$ cat src/rtl/gf_red_seq.sv
// gf_red_seq: bit-serial reduction of a 2m-bit GF(2) polynomial A modulo a
// runtime-selected polynomial P of degree m (2 <= m <= DATA_WIDTH).
// One conditional-XOR stage is reused for m cycles per request.
//   clk, rst_n            : clock, synchronous active-low reset
//   in_valid / in_ready   : request handshake (operands sampled on acceptance)
//   polyn_grade           : degree m
//   polyn_red_in          : P, bit i = coefficient of x^i (bits above m ignored)
//   reduc_in              : A (bits at 2m and above ignored)
//   out_valid / out_ready : result handshake
//   out                   : A mod P, zero-extended above bit m-1
//   grade_err             : with out_valid, m was outside 2..DATA_WIDTH
module gf_red_seq #(
  parameter int DATA_WIDTH = 10
) (
  input  logic                         clk,
  input  logic                         rst_n,
  input  logic                         in_valid,
  output logic                         in_ready,
  input  logic [$clog2(DATA_WIDTH):0]  polyn_grade,
  input  logic [DATA_WIDTH:0]          polyn_red_in,
  input  logic [2*DATA_WIDTH-1:0]      reduc_in,
  output logic                         out_valid,
  input  logic                         out_ready,
  output logic [DATA_WIDTH-1:0]        out,
  output logic                         grade_err
);

  localparam int N  = DATA_WIDTH;
  localparam int GW = $clog2(DATA_WIDTH) + 1;

  typedef enum logic [1:0] {IDLE, RUN, DONE} state_t;

  state_t           state_q, state_d;
  logic [GW-1:0]    m_q, m_d;
  logic [N:0]       p_q, p_d;
  logic [2*N-1:0]   a_q, a_d;
  logic [N-1:0]     acc_q, acc_d;
  logic [GW-1:0]    cnt_q, cnt_d;
  logic [N-1:0]     out_q, out_d;
  logic             grade_err_q, grade_err_d;
  logic             rdy_q;

  logic [N:0]       mask_in, mask_run, x_m, t, t_sh, t_red;
  logic [2*N-1:0]   a_shift;
  logic [N-1:0]     acc_next;
  logic             grade_ok;

  // Bits [m-1:0] set.
  function automatic logic [N:0] low_mask(input logic [GW-1:0] m);
    logic [N:0] mk;
    mk = '0;
    for (int unsigned i = 0; i <= N; i++) begin
      if (i < 32'(m)) mk[i] = 1'b1;
    end
    return mk;
  endfunction

  always_comb begin
    state_d     = state_q;
    m_d         = m_q;
    p_d         = p_q;
    a_d         = a_q;
    acc_d       = acc_q;
    cnt_d       = cnt_q;
    out_d       = out_q;
    grade_err_d = grade_err_q;

    grade_ok = (polyn_grade >= GW'(2)) && (polyn_grade <= GW'(N));
    mask_in  = low_mask(polyn_grade);
    mask_run = low_mask(m_q);
    x_m      = {{N{1'b0}}, 1'b1} << polyn_grade;
    a_shift  = reduc_in >> polyn_grade;

    // acc is kept below degree m, so t has at most bit m set above m-1;
    // XOR with the stored P (bit m forced) clears it whenever it is set.
    t        = {acc_q, a_q[cnt_q - GW'(1)]};
    t_sh     = t >> m_q;
    t_red    = t_sh[0] ? (t ^ p_q) : t;
    acc_next = t_red[N-1:0] & mask_run[N-1:0];

    unique case (state_q)
      IDLE: begin
        if (in_valid && in_ready) begin
          m_d = polyn_grade;
          p_d = (polyn_red_in & mask_in) | x_m;
          a_d = reduc_in;
          if (grade_ok) begin
            acc_d   = a_shift[N-1:0] & mask_in[N-1:0];
            cnt_d   = polyn_grade;
            state_d = RUN;
          end else begin
            out_d       = '0;
            grade_err_d = 1'b1;
            state_d     = DONE;
          end
        end
      end
      RUN: begin
        acc_d = acc_next;
        cnt_d = cnt_q - GW'(1);
        if (cnt_q == GW'(1)) begin
          out_d       = acc_next;
          grade_err_d = 1'b0;
          state_d     = DONE;
        end
      end
      DONE: begin
        if (out_ready) state_d = IDLE;
      end
      default: state_d = IDLE;
    endcase
  end

  always_ff @(posedge clk) begin
    if (!rst_n) begin
      state_q     <= IDLE;
      m_q         <= '0;
      p_q         <= '0;
      a_q         <= '0;
      acc_q       <= '0;
      cnt_q       <= '0;
      out_q       <= '0;
      grade_err_q <= 1'b0;
      rdy_q       <= 1'b0;
    end else begin
      state_q     <= state_d;
      m_q         <= m_d;
      p_q         <= p_d;
      a_q         <= a_d;
      acc_q       <= acc_d;
      cnt_q       <= cnt_d;
      out_q       <= out_d;
      grade_err_q <= grade_err_d;
      rdy_q       <= 1'b1;
    end
  end

  // rdy_q holds in_ready low until the first edge out of reset.
  assign in_ready  = (state_q == IDLE) && rdy_q;
  assign out_valid = (state_q == DONE);
  assign out       = out_q;
  assign grade_err = grade_err_q;

endmodule

$ cat config.mk
export PLATFORM = asap7
export DESIGN_NAME = gf_red_seq
export DESIGN_NICKNAME = d
export VERILOG_FILES = /design/src/rtl/gf_red_seq.sv
export SDC_FILE = /design/constraint.sdc
export NUM_CORES = 1
export LEC_CHECK = 0
export BUFFER_PORTS_ARGS = -buffer_cell BUFx4_ASAP7_75t_R
export CAP_MARGIN = 25
export CORE_ASPECT_RATIO = 1.2
export CORE_MARGIN = 1
export CORE_UTILIZATION = 54
export CORNER = TC
export CTS_CLUSTER_SIZE = 16
export DETAILED_ROUTE_END_ITERATION = 7
export HOLD_SLACK_MARGIN = 5.0
export PLACE_DENSITY = 0.75
export SLEW_MARGIN = 20
export SYNTH_ARGS = -nofsm -noshare
export SYNTH_HDL_FRONTEND = slang
export SYNTH_SLANG_ARGS = --single-unit
export TNS_END_PERCENT = 10
$ cat constraint.sdc
# times in ps, capacitances in fF
create_clock -name clk -period 338 [get_ports clk]
set_input_delay 16.9 -clock clk [delete_from_list [all_inputs] [get_ports clk]]
set_output_delay 16.9 -clock clk [all_outputs]
set_load 5 [all_outputs]
==> results of run 1 <==
## stage by stage
step                util [%]  instances  hold WS [ps]
global route           66.00        793         5.594
global placement       62.82        754         52.42
CTS                    65.67        789         5.173
floorplan                  -        605         6.294
finish                 66.00        793         9.504
detailed placement     62.82        754         52.85
## power by group through the flow
stage / Combinational [mW] / Sequential, mW / Clock (mW)
floorplan: 0.144 / 0.261 / 0
global placement: 0.185 / 0.264 / 0
detailed placement: 0.187 / 0.264 / 0
CTS: 0.191 / 0.255 / 0.199
global route: 0.201 / 0.256 / 0.207
finish: 0.194 / 0.255 / 0.198
## critical path, cell delays in order, from the launching register on
cell,delay [ps]
DFFHQNx1,70
BUFx6f,30
AO21x1,20
OA211x2,28
OAI21x1,11
OA211x2,35
OR4x2,45
OAI21x1,37
BUFx6f,29
AND2x2,24
OA211x2,27
OR3x2,16
## layer usage
layer	share of wire [%]	wire length [um]	GRT usage, %
M7	0	0	0
M5	3.0	48	3.576
M6	0	0	0
M4	8.0	128	2.802
M3	56	892	25.31
M2	33	537	22.03
## how the worst max path moves through the flow
stage,slack [ps],depth (start not counted),to
global route,-60,11,acc_q[5]
floorplan,-31,11,out[4]
finish,-49,11,out[8]
CTS,-50,11,acc_q[5]
detailed placement,-49,11,acc_q[5]
global placement,-42,11,acc_q[5]
## what timing repair did
| item | 4_1_cts | 5_1_grt |
|---|---|---|
| endpoints found under the setup margin | 16 | 16 |
| pin swaps | 2 | 7 |
| hold buffers | 19 | 1 |
| endpoints found under the hold margin | 15 | 1 |
| setup buffers | 0 | 2 |
| gates cloned | 0 | 1 |
| gates resized for setup | 1 | 3 |
## Yosys cell counts (all sizes together)
| cell type | instances | area [um2] |
|---|---|---|
| AND2 | 17 | 1.487 |
| AND3 | 33 | 2.901 |
| AND4 | 11 | 1.123 |
| AND5 | 2 | 0.2333 |
| AO21 | 46 | 4.082 |
| AO221 | 3 | 0.4374 |
| AO222 | 1 | 0.1750 |
| AO32 | 9 | 1.079 |
| AOI21 | 12 | 1.400 |
| AOI211 | 8 | 1.400 |
| AOI22 | 2 | 0.2916 |
| AOI221 | 1 | 0.2041 |
| BUF | 43 | 3.368 |
| DFFHQN | 64 | 18.66 |
| INV | 78 | 3.441 |
| NAND2 | 62 | 5.482 |
| NAND3 | 2 | 0.3208 |
| NOR2 | 24 | 2.100 |
| NOR3 | 1 | 0.1604 |
| OA21 | 38 | 3.878 |
| OA211 | 72 | 8.398 |
| OA222 | 2 | 0.3499 |
| OAI21 | 10 | 1.166 |
| OAI22 | 1 | 0.1458 |
| OR2 | 9 | 0.7873 |
| OR3 | 37 | 3.266 |
| OR4 | 9 | 0.9331 |
| OR5 | 2 | 0.2333 |
| XNOR2 | 5 | 0.8456 |
| XOR2 | 1 | 0.1604 |
## flip-flops by register name (all words and copies together), names as in the netlist
| name | flops |
|---|---|
| a_q | 20 |
| out | 10 |
| p_q | 10 |
| cnt_q | 5 |
| grade_err | 1 |
| acc_q | 10 |
| m_q | 5 |
| rdy_q | 1 |
| state_q | 2 |
## cell families after synthesis
group	Yosys count
AOI/OAI and AO/OA	205
buffers and inverters	121
and+or+nand+nor	209
DFF	64
xor gates and xnor gates	6
## final cells by class
type	instances	area, um2
tap	90	2.624
clock inverter	2	0.1750
timing repair buffer	125	11.90
sequential	64	18.69
fill	690	42.17
multi-input combinational	420	43.04
clock buffer	14	1.954
inverter	78	3.455
==> summary.md, run 1 <==
| Metric | Value |
|---|---|
| Worst min path class | `in2reg` |
| Max Buffers Root-to-Sink | `2` |
| Final worst slack | `-49.30 ps` |
| Post-DP HPWL | `1271 um` |
| R2R Setup Slk | `-49 ps` |
| DP Area | `77.90 um2` |
| Routed wire length | `1606 um` |
| Cell-internal power | `0.4543 mW` |
| Setup CP Type | `reg2reg` |
| Hold Path End | `a_q[3]` |
| H-tree depth | `3` |
| Die width | `12.28 um` |
| Slew @ Worst Pin | `119.9 ps` |
| Worst Path Arrival | `438 ps` |
| Crit share post-route | `114.6%` |
| PortBufs | `51` |
| Post-route ant nets | `0` |
| Congestion Overflow GR | `0` |
| Clock power frac | `30.6%` |
| Avg WL per Cell | `2.025 um` |
| Final Power | `0.6470 mW` |
| Final setup fails | `14` |
| Slew HR | `62.53%` |
| Failing checks | `setup timing` |
| Die height | `14.34 um` |
| Adder-cell area share of the yosys netlist | `0%` |
| Min-Delay Startpoint | `reduc_in[3]` |
| R2R Path Start | `cnt_q[1]` |
| CTS Root Cell | `BUFx4` |
| Leakage power figure | `79.37 nW` |
| Outcome | `finished with violations` |
| Worst reg2reg path depth | `11` |
| Post-synthesis xor/xnor area fraction | `1.468%` |
| CTS tree | `built` |
| Synth Register Bits | `64` |
| Max FO, Critical Path | `8` |
| Worst vdd ir | `4417 uV` |
| DR vias/cell | `7.380` |
| Worst-case clock skew | `4.641 ps` |
| DRT Pass-1 Iters | `4` |
| Commonest non-fill, non-tap cell in the layout | `INVx1` |
| IO Count | `53` |
| Critical Path Source | `cnt_q[1]` |
| Sw Share | `29.77%` |
| Final Slew Violations | `0` |
| Maximum clock frequency | `2.582 GHz` |
| Area of the die | `176.1 um2` |
| ANT cells | `0` |
| P per Cell Area | `7906 nW/um2` |
| Largest net degree at the start of global routing | `43` |
| Core Rows | `45` |
| Synthesized area per cell | `0.1132 um2` |
| Area grow syn2layout | `19.45%` |
| Syn. warnings | `1` |
| Hold violation count in the final report | `0` |
| Register share of total power | `39.4%` |
| Cells after Synth | `605` |
| Seq/Total Area, Yosys | `27.24%` |
| Switching power | `0.1926 mW` |
| DRT iter0 DRCs | `103` |
| CP Data Required Time | `389 ps` |
| Simple-gate portion of the synthesized area | `27.77%` |
| Maxcap violations | `0` |
| Yosys cell types | `41` |
| Combinational power share | `30.0%` |
| Vias in the first global route | `5358` |
| Post-layout min period | `387.3 ps` |
| Skew-Pair Late Insertion Delay | `64 ps` |
| Routability cong. | `0.5433` |
| DRC Markers | `0` |
| Setup repair after global routing missed its margin | `yes` |
| Post-Syn Area | `68.51 um2` |
| Fin area | `81.84 um2` |
| Fraction of layout cells with a size suffix above 1 | `42.39%` |
| Hold Path Stages | `3` |
| Post-synthesis compound-gate area fraction | `33.58%` |
| Clock buffer count from CTS | `9` |
| Post-Place Worst Slack | `-49.09 ps` |
| Placeable Area | `124.0 um2` |
| Total GRT Usage | `11.20%` |
| Vias | `5852` |
| First-pass GRT wire length | `2541 um` |
| Initial Util | `55.25%` |
| Final net count | `738` |
| Worst r2r dst | `out[8]` |
| Most frequent cells in the layout | `INVx1 (76), OA211x2 (72), DFFHQNx1 (62), NAND2x1 (61), BUFx4 (60)` |
| Final TNS setup | `-563.8 ps` |
| CP startpoint kind | `flip-flop` |
| Worst Setup End Kind | `flip-flop` |
| Synth Net Count | `645` |
| Clock slew at reported path FFs | `23 ps` |
| Largest family of logic cells by synthesized area | `compound AO/OA/AOI/OAI gates` |
| Sink Count | `64` |
Note: power is estimated with default switching activity, not from simulation.
==> inputs of run 2 (changes only) <==
--- a/config.mk
+++ b/config.mk
@@ -5,14 +5,18 @@
 export SDC_FILE = /design/constraint.sdc
 export NUM_CORES = 1
 export LEC_CHECK = 0
+export ABC_AREA = 1
 export BUFFER_PORTS_ARGS = -buffer_cell BUFx4_ASAP7_75t_R
 export CAP_MARGIN = 25
+export CELL_PAD_IN_SITES_DETAIL_PLACEMENT = 1
+export CELL_PAD_IN_SITES_GLOBAL_PLACEMENT = 1
 export CORE_ASPECT_RATIO = 1.2
 export CORE_MARGIN = 1
-export CORE_UTILIZATION = 54
+export CORE_UTILIZATION = 42
 export CORNER = TC
 export CTS_CLUSTER_SIZE = 16
 export DETAILED_ROUTE_END_ITERATION = 7
+export GPL_TIMING_DRIVEN = 0
 export HOLD_SLACK_MARGIN = 5.0
 export PLACE_DENSITY = 0.75
 export SLEW_MARGIN = 20
==> run 2 against run 1 <==
The run still ends with setup timing unresolved. Global-route usage shrank 0.47 points. Non-clock buffer count rose by 20. Clock-buffer cell count is 1 higher. Critical endpoint is now acc_q[1]. Sequential share of layout area shrank 1.0 points.
==> summary.md, run 2 <==
| Metric | Value |
|---|---|
| Setup repair after global routing missed its margin | `yes` |
| Register share of total power | `36.2% (-3.2 points)` |
| Worst vdd ir | `2543 uV (-42%)` |
| Outcome | `finished with violations` |
| Sw Share | `33.84% (+4.1 points)` |
| Sequential cell area | `18.66 um2 (-0.16%)` |
| Total GRT Usage | `10.72% (-0.47 points)` |
| Synth Net Count | `637 (-1.2%)` |
| WL M3 | `1056 um (+18%)` |
| Congestion Overflow GR | `0 (unchanged)` |
| # fillers | `1191 (+73%)` |
| DR vias/cell | `6.978 (-5.4%)` |
| Hold violation count in the final report | `0 (unchanged)` |
| Combinational power share | `38.5% (+8.5 points)` |
| Synthesized area per cell | `0.1164 um2 (+2.8%)` |
| Fraction of layout cells with a size suffix above 1 | `41.18% (-1.2 points)` |
| First-pass GRT wire length | `2989 um (+18%)` |
| Leading area contributor after synthesis | `DFFHQNx1` |
| Slew @ Worst Pin | `89.01 ps (-30.90 ps)` |
| Syn. warnings | `1 (unchanged)` |
| CTS tree | `built` |
| Die height | `16.09 um (+12%)` |
| Vias in the first global route | `5602 (+4.6%)` |
| Initial Util | `43.26% (-12 points)` |
| Failing checks | `setup timing` |
| Max Buffers Root-to-Sink | `2 (unchanged)` |
| Die width | `13.74 um (+12%)` |
| Post-DP HPWL | `1476 um (+16%)` |
| Final Instance Count excl. Fillers | `828 (+4.4%)` |
| Post-Syn Area | `69.49 um2 (+1.4%)` |
| DRT iter0 DRCs | `90 (-13%)` |
| Slew HR | `72.18% (+9.7 points)` |
| Synth Flop Type | `DFFHQNx1` |
| Commonest cells in the netlist | `AO21x1 (73), DFFHQNx1 (64), INVx1 (62), NOR2x1 (62), AOI21x1 (61)` |
| Max FO, Critical Path | `6 (-2)` |
| Sink Count | `64 (unchanged)` |
| ANT cells | `0 (unchanged)` |
| Max reg flops | `20 (unchanged)` |
| Post-route ant nets | `0 (unchanged)` |
| Core Rows | `51 (+13%)` |
| Yosys top cell area share | `26.86% (-0.38 points)` |
| Synth top area cells | `DFFHQNx1 (27%), AOI21x1 (10%), AO21x1 (9.2%), NOR2x1 (7.8%), OA21x2 (7.2%)` |
| Count leader, synth | `AO21x1` |
| DRT Pass-1 Iters | `3 (-1)` |
| Cell-internal power | `0.5055 mW (+11%)` |
| Final net count | `762 (+3.3%)` |
| CTS Root Cell | `BUFx4` |
| Fin area | `85.58 um2 (+4.6%)` |
| Final TNS setup | `-235.7 ps (+328.1 ps)` |
| Commonest non-fill, non-tap cell in the layout | `AO21x1` |
| Leakage power figure | `79.85 nW (+0.61%)` |
| Area grow syn2layout | `23.16%` |
| WL M2 | `723 um (+35%)` |
| Worst-case clock skew | `4.353 ps (-0.2881 ps)` |
| CP Data Required Time | `389 ps (about the same)` |
| Crit share post-route | `104.3% (-10 points)` |
| DRC Markers | `0 (unchanged)` |
| Yosys cell types | `32 (-22%)` |
| Worst Path Arrival | `403 ps (-36 ps)` |
| Post-layout min period | `352.4 ps (-34.86 ps)` |
| IO Count | `53 (unchanged)` |
| Seq/Total Area, Yosys | `26.86% (-0.38 points)` |
| Core Util, Final | `53.29% (-13 points)` |
| Most frequent cells in the layout | `AO21x1 (73), BUFx2 (69), DFFHQNx1 (64), AOI21x1 (61)` |
| P per Cell Area | `8929 nW/um2 (+13%)` |
| DP Area | `77.68 um2 (-0.28%)` |
| Switching power | `0.2586 mW (+34%)` |
| Skew-Pair Late Insertion Delay | `63 ps (about the same)` |
| Final worst slack | `-14.44 ps (+34.86 ps)` |
| Maxcap violations | `0 (unchanged)` |
| Final Power | `0.7642 mW (+18%)` |
| Routed wire length | `1948 um (+21%)` |
| Largest net degree at the start of global routing | `11 (-74%)` |
| Area of the die | `221.1 um2 (+26%)` |
| Routability cong. | `0.5460 (+0.50%)` |
| Reg with most FFs | `a_q` |
| Maximum clock frequency | `2.837 GHz (+9.9%)` |
| Final Slew Violations | `0 (unchanged)` |
| DR top layer | `M5` |
| PortBufs | `51 (unchanged)` |
| Placeable Area | `160.6 um2 (+30%)` |
| Final setup fails | `20 (+6)` |
| Clock buffer count from CTS | `9 (unchanged)` |
| H-tree depth | `3 (unchanged)` |
| Dpl cells | `750 (-0.53%)` |
| CP startpoint kind | `flip-flop` |
| Setup CP Type | `reg2reg` |
| Ys async rst share | `0% (unchanged)` |
| Worst min path class | `in2reg` |
| Clock power frac | `25.3% (-5.3 points)` |
| M4 wire len | `120 um (-6.3%)` |
| Worst Setup End Kind | `flip-flop` |
| Area occupied by multi-input gates | `45.34 um2 (+5.4%)` |
| Post-Place Worst Slack | `-45.67 ps (+3.424 ps)` |
| Vias | `5778 (-1.3%)` |
| Synth Register Bits | `64 (unchanged)` |
| Clock slew at reported path FFs | `21 ps (-3 ps)` |
| Hold WS | `9.129 ps (-0.3755 ps)` |
| Avg WL per Cell | `2.353 um (+16%)` |
| Cells after Synth | `597 (-1.3%)` |
[run 2: power groups by stage]
| stage | Combinational (mW) | Clock, mW | Sequential, mW |
|---|---|---|---|
| detailed placement | 0.264 | 0 | 0.285 |
| floorplan | 0.210 | 0 | 0.283 |
| global placement | 0.261 | 0 | 0.285 |
| finish | 0.294 | 0.193 | 0.277 |
| CTS | 0.286 | 0.194 | 0.277 |
| global route | 0.307 | 0.201 | 0.278 |
[run 2: cell families (layout without fill, tap and decap cells)]
family	after synthesis	count (layout)	synth area share [%]
compound gates	246	246	37.87
flops	64	64	26.86
buf+inv	99	228	8.645
xor+xnor	15	15	3.483
simple gates	173	173	23.14
[run 2: repair_timing]
| action | in CTS | in global routing |
|---|---|---|
| hold endpoints to repair | 32 | 1 |
| setup buffers | 11 | 4 |
| pin swaps | 9 | 14 |
| endpoints found under the setup margin | 22 | 29 |
| gates cloned | 1 | 2 |
| hold buffers | 44 | 1 |
| gates resized for setup | 11 | 13 |
[run 2: worst max-delay path, stage by stage (launching register included)]
cell and delay (ps):
DFFHQNx1 58, BUFx12 34, INVx6 12, BUFx12f 20
NOR2x2 13, NOR2x1 16, NOR2x1 13, OAI21x1 16
AOI21x1 15, OAI21x1 19, NAND3x1 14, AOI21x1 16
OAI21x1 16, BUFx3 29, NOR2x1 14, OAI21x1 17
AOI21x1 15
[run 2: final cells by class]
| class | instances | share of cell area, % |
|---|---|---|
| multi-input cells | 434 | 52.98 |
| flip-flops and latches | 64 | 21.81 |
| repair buffers | 114 | 12.23 |
| inverters | 68 | 3.731 |
| well taps | 102 | 3.475 |
| plain buffers | 31 | 3.407 |
| clock buffers | 15 | 2.368 |
[run 2: routing by layer]
layer	global-route usage [%]	up-vias
M1	-	2269
M2	22.14	3238
M3	24.41	238
M4	2.163	33
M5	2.667	0
M6	0	0
M7	0	-
[run 2: path summary, 6_finish.rpt]
path                                     start  slack (ps)  cells after the start  endpoint
worst min register to register         a_q[10]          58                      1   a_q[10]
worst min-delay path            polyn_grade[3]           9                      3    m_q[3]
worst max-delay path                  cnt_q[0]         -14                     16  acc_q[1]
worst max register to register        cnt_q[0]         -14                     16  acc_q[1]
==> inputs of run 3 (changes only) <==
--- a/config.mk
+++ b/config.mk
@@ -12,13 +12,14 @@
 export CELL_PAD_IN_SITES_GLOBAL_PLACEMENT = 1
 export CORE_ASPECT_RATIO = 1.2
 export CORE_MARGIN = 1
-export CORE_UTILIZATION = 42
+export CORE_UTILIZATION = 43
 export CORNER = TC
+export CTS_BUF_LIST = BUFx8_ASAP7_75t_R
 export CTS_CLUSTER_SIZE = 16
 export DETAILED_ROUTE_END_ITERATION = 7
 export GPL_TIMING_DRIVEN = 0
 export HOLD_SLACK_MARGIN = 5.0
-export PLACE_DENSITY = 0.75
+export PLACE_DENSITY = 0.77
 export SLEW_MARGIN = 20
 export SYNTH_ARGS = -nofsm -noshare
 export SYNTH_HDL_FRONTEND = slang
==> run 3 against run 2 <==
The run still ends with setup timing unresolved. Power is 1.6% lower. Via count is 3.4% lower. Cell count shrank 3.1%. Clock skew shrank 0.77 ps. Wire length fell by 5.4%. Die area shrank 2.0%. Non-clock buffer count is 27 lower. Register-to-register slack about the same. Final area decreased by 2.8%. Core utilization down 1.0 points. Worst hold slack gained 0.82 ps. Clock power hardly changed. Largest power group unchanged.
==> summary.md, run 3 (synthesis gave the netlist of run 2 again) <==
| Metric | Value |
|---|---|
| Outcome | `finished with violations` |
| Failing checks | `setup timing` |
| Cell-internal power | `0.4870 mW (-3.7%)` |
| Crit path cell chain | `BUFx12 > XNOR2x1 > OA211x2 > OAI21x1 > INVx2 > AOI21x1 > AOI21x1 > OAI21x1 > BUFx3 > AOI21x1 > OAI21x1 > AOI21x1` |
| Fraction of layout cells with a size suffix above 1 | `38.43% (-2.8 points)` |
| Worst-case clock skew | `3.582 ps (-0.7715 ps)` |
| Die height | `15.93 um (-1.0%)` |
| CP startpoint kind | `flip-flop` |
| Sink Count | `64 (unchanged)` |
| M4 wire len | `103 um (-14%)` |
| Commonest non-fill, non-tap cell in the layout | `AO21x1` |
| Critical Path Source | `cnt_q[0]` |
| Post-route ant nets | `0 (unchanged)` |
| Dpl cells | `750 (unchanged)` |
| Most used cell, CP | `AOI21x1` |
| CTS Root Cell | `BUFx8` |
| DRT iter0 DRCs | `81 (-10%)` |
| Crit-path max cell delay | `58 ps (about the same)` |
| Largest net degree at the start of global routing | `13 (+2)` |
| Post-DP HPWL | `1466 um (-0.70%)` |
| Vias | `5579 (-3.4%)` |
| DR vias/cell | `6.956 (-0.31%)` |
| Max reg flops | `20 (unchanged)` |
| Worst r2r dst | `out[0]` |
| Switching power | `0.2649 mW (+2.4%)` |
| Worst vdd ir | `2797 uV (+10%)` |
| Final net count | `735 (-3.5%)` |
| Crit path max-delay cell type | `DFFHQNx1` |
| Hold Path End | `p_q[6]` |
| Routability cong. | `0.5904 (+8.1%)` |
| Clock buffer count from CTS | `9 (unchanged)` |
| Initial Util | `43.67% (+0.40 points)` |
| Worst Path Arrival | `399 ps (-4 ps)` |
| Area of the die | `216.6 um2 (-2.0%)` |
| WL M2 | `681 um (-5.8%)` |
| Sequential cell area | `18.66 um2 (unchanged)` |
| Sw Share | `35.23% (+1.4 points)` |
| Leakage power figure | `76.85 nW (-3.8%)` |
| Combinational power share | `37.4% (-1.1 points)` |
| Setup CP Type | `reg2reg` |
| Crit share post-route | `104.3% (about the same)` |
| Total GRT Usage | `10.82% (+0.093 points)` |
| Die width | `13.60 um (-1.0%)` |
| PortBufs | `51 (unchanged)` |
| Clock slew at reported path FFs | `16 ps (-5 ps)` |
| Final Instance Count excl. Fillers | `802 (-3.1%)` |
| Slew @ Worst Pin | `99.79 ps (+10.78 ps)` |
| Slew HR | `68.82% (-3.4 points)` |
| Min-Delay Startpoint | `polyn_red_in[6]` |
| Max Buffers Root-to-Sink | `2 (unchanged)` |
| Worst min path class | `in2reg` |
| Clock power frac | `25.7% (+0.4 points)` |
| Area grow syn2layout | `19.74%` |
| Final setup fails | `20 (unchanged)` |
| Maximum clock frequency | `2.836 GHz (about the same)` |
| Most frequent cells in the layout | `AO21x1 (73), DFFHQNx1 (64), INVx1 (61), AOI21x1 (61), NOR2x1 (56)` |
| Register share of total power | `37.0% (+0.8 points)` |
| Post-layout min period | `352.6 ps (+0.1061 ps)` |
| DRT Pass-1 Iters | `3 (unchanged)` |
| Final worst slack | `-14.55 ps (-0.1061 ps)` |
| Area occupied by multi-input gates | `45.17 um2 (-0.39%)` |
| Worst reg2reg path depth | `12 (-4)` |
| CTS tree | `built` |
| CP Data Required Time | `385 ps (-4 ps)` |
| DRC Markers | `0 (unchanged)` |
| Final TNS setup | `-236.3 ps (-0.5960 ps)` |
| Max FO, Critical Path | `5 (-1)` |
| Skew-Pair Late Insertion Delay | `54 ps (-9 ps)` |
| Hold Path Stages | `4 (+1)` |
| R2R Setup Slk | `-15 ps (about the same)` |
| IO Count | `53 (unchanged)` |
| Final Slew Violations | `0 (unchanged)` |
| WL M3 | `988 um (-6.4%)` |
| Placeable Area | `159.1 um2 (-0.93%)` |
| ANT cells | `0 (unchanged)` |
| Congestion Overflow GR | `0 (unchanged)` |
| P per Cell Area | `9037 nW/um2 (+1.2%)` |
| Reg with most FFs | `a_q` |
| Avg WL per Cell | `2.297 um (-2.4%)` |
| Setup repair after global routing missed its margin | `yes` |
| Worst Setup End Kind | `flip-flop` |
| First-pass GRT wire length | `2858 um (-4.4%)` |
| Vias in the first global route | `5466 (-2.4%)` |
| Hold violation count in the final report | `0 (unchanged)` |
| # fillers | `1140 (-4.3%)` |
| R2R Path Start | `cnt_q[0]` |
| Routed wire length | `1842 um (-5.4%)` |
| H-tree depth | `3 (unchanged)` |
| Maxcap violations | `0 (unchanged)` |
| Core Rows | `51 (unchanged)` |
[run 3: layout make-up]
class | instances | area share [%]
multi-input combinational | 434 | 54.28
sequential | 64 | 22.43
timing repair buffer | 87 | 9.760
inverter | 68 | 3.820
tap | 102 | 3.575
buffer | 31 | 3.557
clock buffer | 9 | 1.892
clock inverter | 7 | 0.6834
[run 3: how the worst max path moves through the flow]
stage	endpoint	depth (start not counted)	slack [ps]
2_1_floorplan	out[0]	11	-7
3_3_place_gp	out[9]	14	-39
3_5_place_dp	out[8]	14	-43
4_1_cts	out[5]	15	-11
5_1_grt	out[0]	15	-30
6_report	out[0]	12	-15
[run 3: power groups by stage]
stage | clock (mW) | sequential, mW | combinational [mW]
6_report | 0.193 | 0.278 | 0.281
4_1_cts | 0.195 | 0.278 | 0.279
3_3_place_gp | 0 | 0.285 | 0.261
5_1_grt | 0.203 | 0.279 | 0.293
3_5_place_dp | 0 | 0.285 | 0.264
2_1_floorplan | 0 | 0.283 | 0.210
[run 3: routing by layer]
layer  up-vias  share of wire [%]  track usage (%)
M7           -                  0                0
M6           0                  0                0
M5           0                3.7            3.442
M4          54                5.6            2.301
M3         229                 54            24.17
M2        3081                 37            22.18
M1        2215                  -                -
[run 3: per-stage QoR]
stage | worst slack, ps | cell area [um2] | hold slack [ps] | utilization [%] | total power [mW]
final | -14.55 | 83.21 | 9.944 | 52.29 | 0.7519
after global routing | -29.82 | 83.21 | 7.217 | 52.29 | 0.7749
after CTS | -10.51 | 82.92 | 8.052 | 52.11 | 0.7527
after detailed placement | -43.50 | 77.68 | 37.37 | 48.82 | 0.5490
after global placement | -39.00 | 77.68 | 37.24 | 48.82 | 0.5462
after floorplan | -7.264 | 69.50 | 6.294 | - | 0.4927
[run 3: timing repair]
item,in CTS,in global routing
endpoints found under the hold margin,24,0
resized for setup,14,3
gates cloned,1,1
endpoints found under the setup margin,22,31
hold buffers,24,0
setup buffers,8,2
pin swaps,6,7
[run 3: critical path: cells and delay by family (launching register included)]
kind	cells	cell delay (ps)
AO/OA/AOI/OAI	8	174
XOR/XNOR	1	36
buffers and inverters	3	74
flip-flops	1	58
